`config.mk`:
```
export PLATFORM = asap7
export DESIGN_NAME = cache_ctrl
export DESIGN_NICKNAME = d
export VERILOG_FILES = /design/src/rtl/cache_ctrl.sv
export SDC_FILE = /design/constraint.sdc
export NUM_CORES = 1
export LEC_CHECK = 0
export BUFFER_PORTS_ARGS = -buffer_cell BUFx2_ASAP7_75t_R
export CAP_MARGIN = 20
export CORE_MARGIN = 2
export CORE_UTILIZATION = 60
export CORNER = BC
export DETAILED_ROUTE_END_ITERATION = 10
export PLACE_DENSITY_LB_ADDON = 0.3
export REMOVE_ABC_BUFFERS = 1
export SETUP_SLACK_MARGIN = 30.0
export SLEW_MARGIN = 20
export SYNTH_ARGS = -nofsm -noshare
export SYNTH_HDL_FRONTEND = slang
export SYNTH_SLANG_ARGS = --single-unit
```
`constraint.sdc`:
```
# times in ps, capacitances in fF
create_clock -name clk -period 860 [get_ports clk]
set_clock_uncertainty 15 [all_clocks]
set_input_delay 86 -clock clk [delete_from_list [all_inputs] [get_ports clk]]
set_output_delay 86 -clock clk [all_outputs]
set_load 2 [all_outputs]
```
`src/rtl/cache_ctrl.sv`:
```
// cache_ctrl: sequencing controller for a 2-way, 128-set, one-word-per-line
// write-through / no-write-allocate cache.
//
// Ports:
//   clk, rst            clock, synchronous active-high reset
//   cpu_*               CPU request side. Handshake: the CPU raises cpu_req
//                       with cpu_we/cpu_addr/cpu_wdata stable and holds them
//                       until cpu_ready (a one-cycle pulse, registered) is
//                       seen; cpu_rdata is valid in the cpu_ready cycle.
//                       cpu_busy is high whenever the controller is not idle.
//   arr_*               cache array: arr_addr indexes the array, hit/valid
//                       and rdata come back combinationally; arr_we is a
//                       one-cycle write strobe into way arr_way.
//   mem_*               main memory: mem_req (with mem_we/addr/wdata) is held
//                       until the one-cycle mem_ack; mem_rdata valid with ack.
//   hit_count/miss_count saturating lookup statistics.
module cache_ctrl #(
  parameter int ADDR_W   = 32,
  parameter int DATA_W   = 32,
  parameter int SET_BITS = 7,
  parameter int CNT_W    = 16
) (
  input  logic              clk,
  input  logic              rst,
  input  logic              cpu_req,
  input  logic              cpu_we,
  input  logic [ADDR_W-1:0] cpu_addr,
  input  logic [DATA_W-1:0] cpu_wdata,
  output logic [DATA_W-1:0] cpu_rdata,
  output logic              cpu_ready,
  output logic              cpu_busy,
  output logic [ADDR_W-1:0] arr_addr,
  input  logic              arr_hit0,
  input  logic              arr_hit1,
  input  logic              arr_valid0,
  input  logic              arr_valid1,
  input  logic [DATA_W-1:0] arr_rdata,
  output logic              arr_we,
  output logic              arr_way,
  output logic [DATA_W-1:0] arr_wdata,
  output logic              mem_req,
  output logic              mem_we,
  output logic [ADDR_W-1:0] mem_addr,
  output logic [DATA_W-1:0] mem_wdata,
  input  logic [DATA_W-1:0] mem_rdata,
  input  logic              mem_ack,
  output logic [CNT_W-1:0]  hit_count,
  output logic [CNT_W-1:0]  miss_count
);

  typedef enum logic [2:0] {
    IDLE   = 3'd0,
    LOOKUP = 3'd1,
    MEM_RD = 3'd2,
    FILL   = 3'd3,
    MEM_WR = 3'd4
  } state_t;

  localparam int NSETS = 1 << SET_BITS;
  localparam logic [CNT_W-1:0] CNT_ONE = 1;

  state_t              state, state_nx;
  logic                req_we;
  logic [ADDR_W-1:0]   req_addr;
  logic [DATA_W-1:0]   req_wdata;
  logic [DATA_W-1:0]   fill_data;
  // lru[s] names the way to evict next in set s.
  logic [NSETS-1:0]    lru;
  logic [SET_BITS-1:0] set_idx;
  logic                hit;
  logic                hit_way;
  logic                victim;

  assign set_idx = req_addr[SET_BITS+1:2];
  assign hit     = arr_hit0 | arr_hit1;
  assign hit_way = arr_hit1;
  // Empty ways are filled before anything is evicted.
  assign victim  = !arr_valid0 ? 1'b0 : (!arr_valid1 ? 1'b1 : lru[set_idx]);

  // The latched request drives both the array index and the memory port.
  assign arr_addr  = req_addr;
  assign mem_addr  = req_addr;
  assign mem_wdata = req_wdata;
  assign cpu_busy  = (state != IDLE);
  assign mem_req   = (state == MEM_RD) || (state == MEM_WR);
  assign mem_we    = (state == MEM_WR);

  always_comb begin
    state_nx  = state;
    arr_we    = 1'b0;
    arr_way   = 1'b0;
    arr_wdata = req_wdata;
    case (state)
      IDLE:   if (cpu_req) state_nx = LOOKUP;
      LOOKUP: begin
        if (hit) begin
          if (req_we) begin
            arr_we   = 1'b1;
            arr_way  = hit_way;
            state_nx = MEM_WR;
          end else begin
            state_nx = IDLE;
          end
        end else begin
          state_nx = req_we ? MEM_WR : MEM_RD;
        end
      end
      MEM_RD: if (mem_ack) state_nx = FILL;
      FILL: begin
        arr_we    = 1'b1;
        arr_way   = victim;
        arr_wdata = fill_data;
        state_nx  = IDLE;
      end
      MEM_WR: if (mem_ack) state_nx = IDLE;
      default: state_nx = IDLE;
    endcase
  end

  always_ff @(posedge clk) begin
    if (rst) begin
      state      <= IDLE;
      req_we     <= 1'b0;
      req_addr   <= '0;
      req_wdata  <= '0;
      fill_data  <= '0;
      cpu_rdata  <= '0;
      cpu_ready  <= 1'b0;
      lru        <= '0;
      hit_count  <= '0;
      miss_count <= '0;
    end else begin
      state     <= state_nx;
      cpu_ready <= 1'b0;
      case (state)
        IDLE: begin
          if (cpu_req) begin
            req_we    <= cpu_we;
            req_addr  <= cpu_addr;
            req_wdata <= cpu_wdata;
          end
        end
        LOOKUP: begin
          if (hit) begin
            if (hit_count != '1) hit_count <= hit_count + CNT_ONE;
            lru[set_idx] <= ~hit_way;
            if (!req_we) begin
              cpu_rdata <= arr_rdata;
              cpu_ready <= 1'b1;
            end
          end else begin
            if (miss_count != '1) miss_count <= miss_count + CNT_ONE;
          end
        end
        MEM_RD: if (mem_ack) fill_data <= mem_rdata;
        FILL: begin
          cpu_rdata    <= fill_data;
          cpu_ready    <= 1'b1;
          lru[set_idx] <= ~victim;
        end
        MEM_WR: if (mem_ack) cpu_ready <= 1'b1;
        default: ;
      endcase
    end
  end

endmodule

```
==> flow_metrics.py, run 1 <==
metrics = {
    "global_routing": {
        "grt_pass1_wl_mm": 10.2,
        "grt_max_degree": 90,
        "grt.total_usage_pct": 13.8,
        "grt_overflow_total": 0,
        "grt_pass1_vias": 17467,
    },
    "floorplanning": {
        "initial_core_util_pct": 61.5,
        "rows": 73,
        "io_pins": 335,
        "die_area_um2": 582,
        "die_height_um": 24.1,
        "core_area_um2": 395,
        "die_width_um": 24.1,
    },
    "placed_design": {
        "port_buffers": 334,
        "place_area_um2": 255,
        "post-place-ws_ps": 245,
        "place.detailed.hpwl_mm": 4.87,
        "gp_congestion": 0.633,
    },
    "route": {
        "viasPerCell": 8.65,
        "post_drt_wl_per_cell_um": 3.10,
        "drt_iter0_markers": 559,
        "first_pass_iters": 4,
        "drtAntennaViolNets": 0,
        "drt_wl_total_mm": 6.99,
        "route.vias.total": 19511,
        "m3_length_mm": 3.12,
        "wl_m2_mm": 2.22,
        "drc": 0,
        "m4WireLength_mm": 1.28,
    },
    "setup_path": {
        "arrival_ps": 611,
        "path_class": "flip-flop to output port",
        "startpoint_type": "flip-flop",
        "crit_path_max_fanout": 73,
        "cp_cell_sequence": "BUFx3 > INVx1 > OR3x1 > OA211x2 > AO32x1 > OA33x2 > AND3x2 > OAI22x1 > BUFx2",
        "max_stage_delay_ps": 85,
        "worst_ep_required_time_ps": 759,
        "crit_path_end_kind": "output port",
        "crit_buf_inv": 3,
        "critPathTopFamily": "simple AND/OR/NAND/NOR gates",
        "slowest_stage": "DFFHQNx1",
    },
    "job": {
        "cap_violations": 0,
    },
    "layout": {
        "fin_area_um2": 265,
        "final_cell_mix": "347 x BUFx2, 293 x DFFHQNx1, 282 x NAND2x1, 238 x OA211x2, 162 x INVx1",
        "nets": 2222,
        "drive_above_1_share_pct": 40.6,
        "syn_to_final_growth_pct": 8.94,
        "antennaDiodeCount": 0,
        "final_common_cell": "BUFx2",
    },
    "logic_synthesis": {
        "async_flop_share_pct": 0,
        "syn_area_um2": 243,
        "synth.distinct_cells": 39,
        "yosysWarnings": 1,
        "ys.flop_type": "DFFHQNx1",
        "ys_ff_latch": 293,
        "syn_inst": 1926,
        "avgSynthCellArea_um2": 0.126,
        "seq_area_frac_synth_pct": 35.2,
    },
    "timing": {
        "setup_viol": 0,
        "rsz0062_at_grt": "no",
        "setup_ws_ps": 148,
        "maxSlewHeadroom_pct": 20.8,
        "clock.fmax_mhz": 1400,
        "worst_slew_pin_slew_ps": 253,
        "final.period_utilization_pct": 82.8,
        "finalSetupTns_ps": 0,
        "timing.final.hold_violations": 0,
        "maxSlewViolCount": 0,
        "period_minus_slack_ps": 712,
    },
    "cts": {
        "clockRootBuffer": "BUFx4",
        "cts_buffers": 36,
        "cts_hold_buf": 0,
        "clockBufferDepth": 3,
        "insertion_delay_ps": 76,
        "ctsResizeCount": 0,
        "cts_max_level": 2,
        "clkTransAtPathRegs_ps": 13,
        "clock_sinks": 293,
        "cts_setup_buffers": 0,
        "cts_tree": "done",
    },
    "pwr": {
        "leakage_nw": 165,
        "design_power_total_mw": 1.24,
        "irDropWorstVdd_mv": 2.16,
        "pwr_density_cell_nw_per_um2": 4670,
    },
    "run_status": {
        "status": "finished clean",
    },
    "min_path": {
        "hold_path.class": "primary input to flip-flop",
    },
}
-- cell families (layout without fill, tap and decap cells) --
group	Yosys count	in the layout	share of synthesized area, %
AND/OR/NAND/NOR	495	495	18.1
buffers and inverters	388	571	10.2
AO/OA/AOI/OAI	742	742	36.0
XOR/XNOR	8	8	0.528
flip-flops	293	293	35.2
-- per-layer routing --
layer | vias to the layer above | global-route usage [%] | share of wire, %
M3 | 1703 | 25.6 | 45
M4 | 293 | 9.48 | 18
M2 | 10491 | 28.7 | 32
M7 | - | 0 | 0
M6 | 0 | 0 | 0.10
M1 | 7016 | - | -
M5 | 8 | 4.46 | 5.3
-- where the power goes --
| part | switching (mW) | total (mW) | internal, mW |
|---|---|---|---|
| combinational | 0.134 | 0.226 | 0.0928 |
| sequential | 0.0108 | 0.548 | 0.538 |
| clock | 0.198 | 0.462 | 0.264 |
| total | 0.342 | 1.24 | 0.894 |
-- final cells by class --
class                   count  area (um^2)
inverters                 163         7.14
well taps                 146         4.26
repair buffers            346         25.5
fillers                  2033          130
multi-input cells        1245          133
clock buffers              61         9.08
flip-flops and latches    293         85.4
clock inverters             1        0.350
-- worst register-to-register path, delay by kind of cell, from the launching register on --
family                 cells  stage delay (ps)
DFF                        1               85
AOI/OAI and AO/OA          4              182
buffers and inverters      3              173
and+or+nand+nor            2              154
-- per-stage QoR --
step                      utilization (%)  hold WS [ps]  cells
after floorplan                         -          21.5   1701
after global placement               64.6          23.9   2193
after detailed placement             64.6          25.0   2193
after CTS                            67.0          11.1   2255
after global routing                 67.0          6.97   2255
final                                67.0          14.5   2255
-- synthesized netlist by cell type, types with 41 or more instances --
| cell type | instances | area, um^2 |
|---|---|---|
| AO21x1 | 110 | 9.62 |
| AND2x2 | 47 | 4.11 |
| NAND2x1 | 283 | 24.8 |
| OAI21x1 | 81 | 9.45 |
| DFFHQNx1 | 293 | 85.4 |
| OR3x1 | 41 | 3.59 |
| OA211x2 | 238 | 27.8 |
| OA21x2 | 106 | 10.8 |
| AND3x1 | 62 | 5.42 |
| BUFx2 | 198 | 14.4 |
| INVx1 | 163 | 7.13 |
| AOI21x1 | 94 | 11.0 |
| AOI211x1 | 67 | 11.7 |
-- path summary, 6_finish.rpt --
kind / from / to / slack (ps) / depth (start not counted)
worst max register to register: arr_addr[4] / lru[104] / 245 / 9
worst max-delay path: arr_addr[4] / arr_way / 148 / 9
worst min register to register: cpu_rdata[23] / cpu_rdata[23] / 26 / 1
worst min-delay path: mem_rdata[1] / fill_data[1] / 15 / 2
-- flip-flops by register name, indices dropped and copies added, names as in the netlist --
signal and flops:
arr_addr 32, cpu_rdata 32, cpu_ready 1, fill_data 32, hit_count 16, lru 128
mem_wdata 32, miss_count 16, req_we 1, state 3
No activity file was read; power rests on OpenSTA's default activity.
==> inputs of run 2 (changes only) <==
Settings changed: CORE_UTILIZATION 60 to 57.
Clock period 860 ps to 734 ps, I/O delays scaled along.
==> run 2 against run 1 <==
  * Routed wire length is 4.8% higher
  * Total power up 20%
  * Sequential cell count unchanged
  * Register-to-register slack lost 110 ps
  * Sequential power rose by 18%
  * Largest power group unchanged
  * Highest routed layer unchanged
==> flow_metrics.py, run 2 (synthesis gave the netlist of run 1 again) <==
metrics = {
    "run_status": {
        "status": "finished clean",
    },
    "timing": {
        "setup_viol": 0,
        "period_minus_slack_ps": 677,
        "final.period_utilization_pct": 92.3,
        "clock.fmax_mhz": 1480,
        "rsz0062_at_grt": "no",
        "maxSlewHeadroom_pct": 21.6,
        "finalSetupTns_ps": 0,
        "maxSlewViolCount": 0,
        "timing.final.hold_violations": 0,
        "worst_slew_pin_slew_ps": 251,
    },
    "cts": {
        "insertion_delay_ps": 76,
        "cts_tree": "done",
        "clockRootBuffer": "BUFx4",
        "ctsResizeCount": 0,
        "clockBufferDepth": 3,
        "cts_buffers": 36,
        "clock_sinks": 293,
        "clkTransAtPathRegs_ps": 12,
        "cts_max_level": 2,
    },
    "floorplanning": {
        "io_pins": 335,
        "initial_core_util_pct": 58.3,
        "die_height_um": 24.6,
        "die_width_um": 24.6,
        "rows": 75,
        "die_area_um2": 607,
        "core_area_um2": 417,
    },
    "setup_path": {
        "cp_cell_sequence": "BUFx3 > NOR2x1 > NAND2x1 > OA211x2 > AO33x2 > OA221x2 > OA21x2 > AND3x2 > OAI22x1 > BUFx2",
        "crit_buf_inv": 2,
        "path_class": "flip-flop to output port",
        "slowest_stage": "DFFHQNx1",
        "worst_ep_required_time_ps": 646,
        "crit_path_end_kind": "output port",
        "startpoint_type": "flip-flop",
        "arrival_ps": 589,
        "max_stage_delay_ps": 66,
        "crit_path_max_fanout": 67,
        "critPathTopFamily": "compound AO/OA/AOI/OAI gates",
    },
    "global_routing": {
        "grt.total_usage_pct": 13.6,
        "grt_max_degree": 99,
        "grt_pass1_vias": 17627,
        "grt_overflow_total": 0,
        "grt_pass1_wl_mm": 10.5,
    },
    "placed_design": {
        "gp_congestion": 0.658,
        "place.detailed.hpwl_mm": 5.00,
        "port_buffers": 334,
        "place_area_um2": 256,
    },
    "layout": {
        "fin_area_um2": 272,
        "syn_to_final_growth_pct": 12.1,
        "antennaDiodeCount": 0,
        "regMostFlops": "lru",
        "final_cell_mix": "433 x BUFx2, 293 x DFFHQNx1, 283 x NAND2x1, 238 x OA211x2, 162 x INVx1",
        "nets": 2320,
        "fin_util_pct": 65.3,
        "drive_above_1_share_pct": 43.2,
        "n_fill_cell": 2011,
        "final_common_cell": "BUFx2",
        "largest_register_ffs": 128,
    },
    "pwr": {
        "leakage_nw": 170,
        "pwr_density_cell_nw_per_um2": 5470,
        "irDropWorstVdd_mv": 2.61,
    },
    "route": {
        "post_drt_wl_per_cell_um": 3.11,
        "viasPerCell": 8.59,
        "drt_iter0_markers": 686,
        "first_pass_iters": 4,
        "drtAntennaViolNets": 0,
        "drc": 0,
        "drt_wl_total_mm": 7.33,
        "route.vias.total": 20258,
    },
    "job": {
        "cap_violations": 0,
    },
    "min_path": {
        "hold_path.class": "primary input to flip-flop",
    },
}
## run 2: changes by cell type in the layout (fill, tap and decap cells not counted), sizes merged
cell     previous run  this run
INV               163       165
CKINVDC             1         0
BUF               407       506
## run 2: cell type report
class	instances	area [um^2]	area share (%)
Clock buffer	62	9.55	3.51
Clock inverter	2	0.233	0.0857
Inverter	163	7.14	2.62
Multi-Input combinational cell	1245	133	48.8
Sequential cell	293	85.4	31.4
Tap cell	150	4.37	1.61
Timing Repair Buffer	444	32.7	12.0
## run 2: path summary, 6_finish.rpt
check / startpoint / cells after the start / slack (ps) / to
min: cpu_addr[4] / 2 / 5 / arr_addr[4]
max: arr_addr[4] / 10 / 57 / arr_way
max reg2reg: arr_addr[3] / 9 / 139 / lru[67]
min reg2reg: cpu_rdata[28] / 1 / 26 / cpu_rdata[28]
## run 2: per-stage QoR
| step | setup WS [ps] | power (mW) | instances | hold WS (ps) |
|---|---|---|---|---|
| floorplan | 111 | 0.827 | 1701 | 21.5 |
| finish | 56.5 | 1.49 | 2359 | 4.62 |
| global placement | 173 | 0.923 | 2201 | 25.0 |
| CTS | 90.3 | 1.47 | 2293 | 0.0118 |
| global route | 62.0 | 1.51 | 2359 | -0.0998 |
| detailed placement | 170 | 0.925 | 2201 | 25.0 |
## run 2: power by group
part | total [mW] | leakage (nW) | internal, mW | switching [mW]
combinational | 0.279 | 113 | 0.120 | 0.159
clock | 0.563 | 8.30 | 0.325 | 0.238
sequential | 0.646 | 48.0 | 0.630 | 0.0159
total | 1.49 | 170 | 1.08 | 0.412
## run 2: repair_timing
action	in CTS	in global routing
hold endpoints to repair	28	66
hold buffers	28	66
setup buffers	0	0
## run 2: routing by layer
layer / track usage (%) / vias to the layer above / wire [um]
M7: 0 / - / 0
M6: 0 / 0 / 3
M5: 4.51 / 4 / 347
M4: 9.01 / 271 / 1360
M3: 25.3 / 1950 / 3320
M2: 28.5 / 10819 / 2310
M1: - / 7214 / -
==> inputs of run 3 (changes only) <==
Settings changed: CORE_UTILIZATION 57 to 52.
Clock period 734 ps to 570 ps, I/O delays scaled along.
==> run 3 against run 2 <==
  * Global-route usage is 0.81 points lower
  * Final cell count fell by 0.34%
  * Core utilization decreased by 6.2 points
  * Count of clock-buffer cells in the layout shrank 36
  * Clock power increased by 10%
  * Critical endpoint unchanged
  * Via count fell by 1.8%
  * Sequential power is 28% higher
  * Largest power group unchanged
  * Setup slack worse by 5.0 ps
==> flow_metrics.py, run 3 (synthesis gave the netlist of run 1 again) <==
metrics = {
    "pwr": {
        "irDropWorstVdd_mv": 5.20,
        "leakage_nw": 171,
        "design_power_total_mw": 1.81,
        "switching_power_mw": 0.519,
        "power.share.switching_pct": 28.6,
        "intPower_mw": 1.29,
        "pwr_density_cell_nw_per_um2": 6670,
        "comb_power_share_pct": 20.1,
        "power_frac_seq_pct": 45.6,
        "clkPwrFrac_pct": 34.3,
    },
    "timing": {
        "setup_viol": 0,
        "period_minus_slack_ps": 518,
        "maxSlewHeadroom_pct": 23.9,
        "clock.fmax_mhz": 1930,
        "timing.final.hold_violations": 0,
        "fin_hold_ws_ps": 1.13,
        "final.period_utilization_pct": 91.0,
        "maxSlewViolCount": 0,
        "setup_ws_ps": 51.5,
        "rsz0062_at_grt": "no",
        "finalSetupTns_ps": 0,
        "worst_slew_pin_slew_ps": 243,
    },
    "global_routing": {
        "grt_overflow_total": 0,
        "grt_pass1_vias": 17777,
        "grt.total_usage_pct": 12.8,
        "grt_pass1_wl_mm": 10.6,
        "grt_max_degree": 89,
    },
    "route": {
        "post_drt_wl_per_cell_um": 3.12,
        "m4WireLength_mm": 1.30,
        "route.vias.total": 19891,
        "m3_length_mm": 3.34,
        "drc": 0,
        "wl_m2_mm": 2.40,
        "first_pass_iters": 4,
        "maxUsedRoutingLayer": "M6",
        "viasPerCell": 8.46,
        "drtAntennaViolNets": 0,
        "drt_wl_total_mm": 7.33,
        "drt_iter0_markers": 637,
    },
    "setup_path": {
        "arrival_ps": 446,
        "max_stage_delay_ps": 45,
        "cp_cell_sequence": "BUFx3 > NOR2x1 > NAND2x1 > BUFx3 > OA211x2 > AO33x2 > OA221x2 > OA21x2 > AND3x2 > OAI22x1 > BUFx2",
        "crit_path_end_kind": "output port",
        "crit_path_max_fanout": 32,
        "startpoint_type": "flip-flop",
        "slowest_stage": "AND3x2",
        "path_common_cell": "BUFx3",
        "worst_ep_required_time_ps": 498,
        "path_class": "flip-flop to output port",
    },
    "layout": {
        "regMostFlops": "lru",
        "antennaDiodeCount": 0,
        "stdcell_count": 2351,
        "final_common_cell": "BUFx2",
        "fin_area_um2": 272,
        "largest_register_ffs": 128,
        "fin_util_pct": 59.1,
        "drive_above_1_share_pct": 43.0,
        "syn_to_final_growth_pct": 11.9,
        "nets": 2319,
        "final_cell_mix": "434 x BUFx2, 292 x DFFHQNx1, 282 x NAND2x1, 238 x OA211x2, 162 x INVx1",
    },
    "floorplanning": {
        "die_area_um2": 656,
        "core_area_um2": 460,
        "initial_core_util_pct": 52.8,
        "rows": 79,
        "io_pins": 335,
        "die_width_um": 25.6,
        "die_height_um": 25.6,
    },
    "placed_design": {
        "place.detailed.hpwl_mm": 5.11,
        "gp_congestion": 0.630,
        "dp.cells": 2221,
        "place_area_um2": 257,
        "post-place-ws_ps": 109,
        "port_buffers": 334,
    },
    "cts": {
        "cts_tree": "done",
        "cts_setup_buffers": 0,
        "clockBufferDepth": 3,
        "clock_sinks": 293,
        "cts_max_level": 1,
        "insertion_delay_ps": 70,
        "cts_buffers": 17,
        "clkTransAtPathRegs_ps": 21,
        "clockRootBuffer": "BUFx8",
    },
    "job": {
        "cap_violations": 0,
    },
    "run_status": {
        "status": "finished clean",
    },
    "min_path": {
        "hold_path.class": "primary input to flip-flop",
    },
}
## run 3: cell count changes in the layout (fill, tap and decap cells not counted), moves of 2 or more
cell and change:
INVx3 +2, BUFx6f +3, BUFx4f -11, BUFx16f +15
BUFx4 -5, BUFx8 -29, BUFx3 +9
## run 3: worst paths after layout
kind                  from  slack, ps  cells after the start       endpoint
max            arr_addr[3]         52                     11        arr_way
min           cpu_addr[22]          1                      3   arr_addr[22]
max reg2reg    arr_addr[3]        120                     11        lru[99]
min reg2reg  hit_count[15]         25                      1  hit_count[15]
## run 3: worst max-delay path, delay by kind of cell, from the launching register on
kind / cells / cell delay (ps)
buffers and inverters: 3 / 85
AO/OA/AOI/OAI: 5 / 144
flip-flops: 1 / 39
AND/OR/NAND/NOR: 3 / 81
## run 3: metal layers
metal  GRT usage [%]  up-vias
M7                 0        -
M6            0.0466        0
M5              2.86        6
M4              7.56      243
M3              24.6     1824
M2              28.0    10621
M1                 -     7197
## run 3: layout make-up
cell class / count / area, um^2
inverters: 163 / 7.14
flip-flops and latches: 293 / 85.5
repair buffers: 462 / 34.7
clock buffers: 26 / 6.65
clock inverters: 4 / 0.408
fillers: 2245 / 188
multi-input cells: 1245 / 133
well taps: 158 / 4.61
## run 3: power by group through the flow
stage / registers, mW / logic, mW / clock network, mW
final: 0.826 / 0.364 / 0.622
after global routing: 0.826 / 0.375 / 0.642
after CTS: 0.827 / 0.361 / 0.621
after detailed placement: 0.851 / 0.343 / 0
after global placement: 0.851 / 0.342 / 0
after floorplan: 0.855 / 0.210 / 0
## run 3: timing repair
item,in CTS,in global routing
gates resized for setup,0,2
setup endpoints to repair,0,1
hold endpoints to repair,98,1
hold buffers,98,1
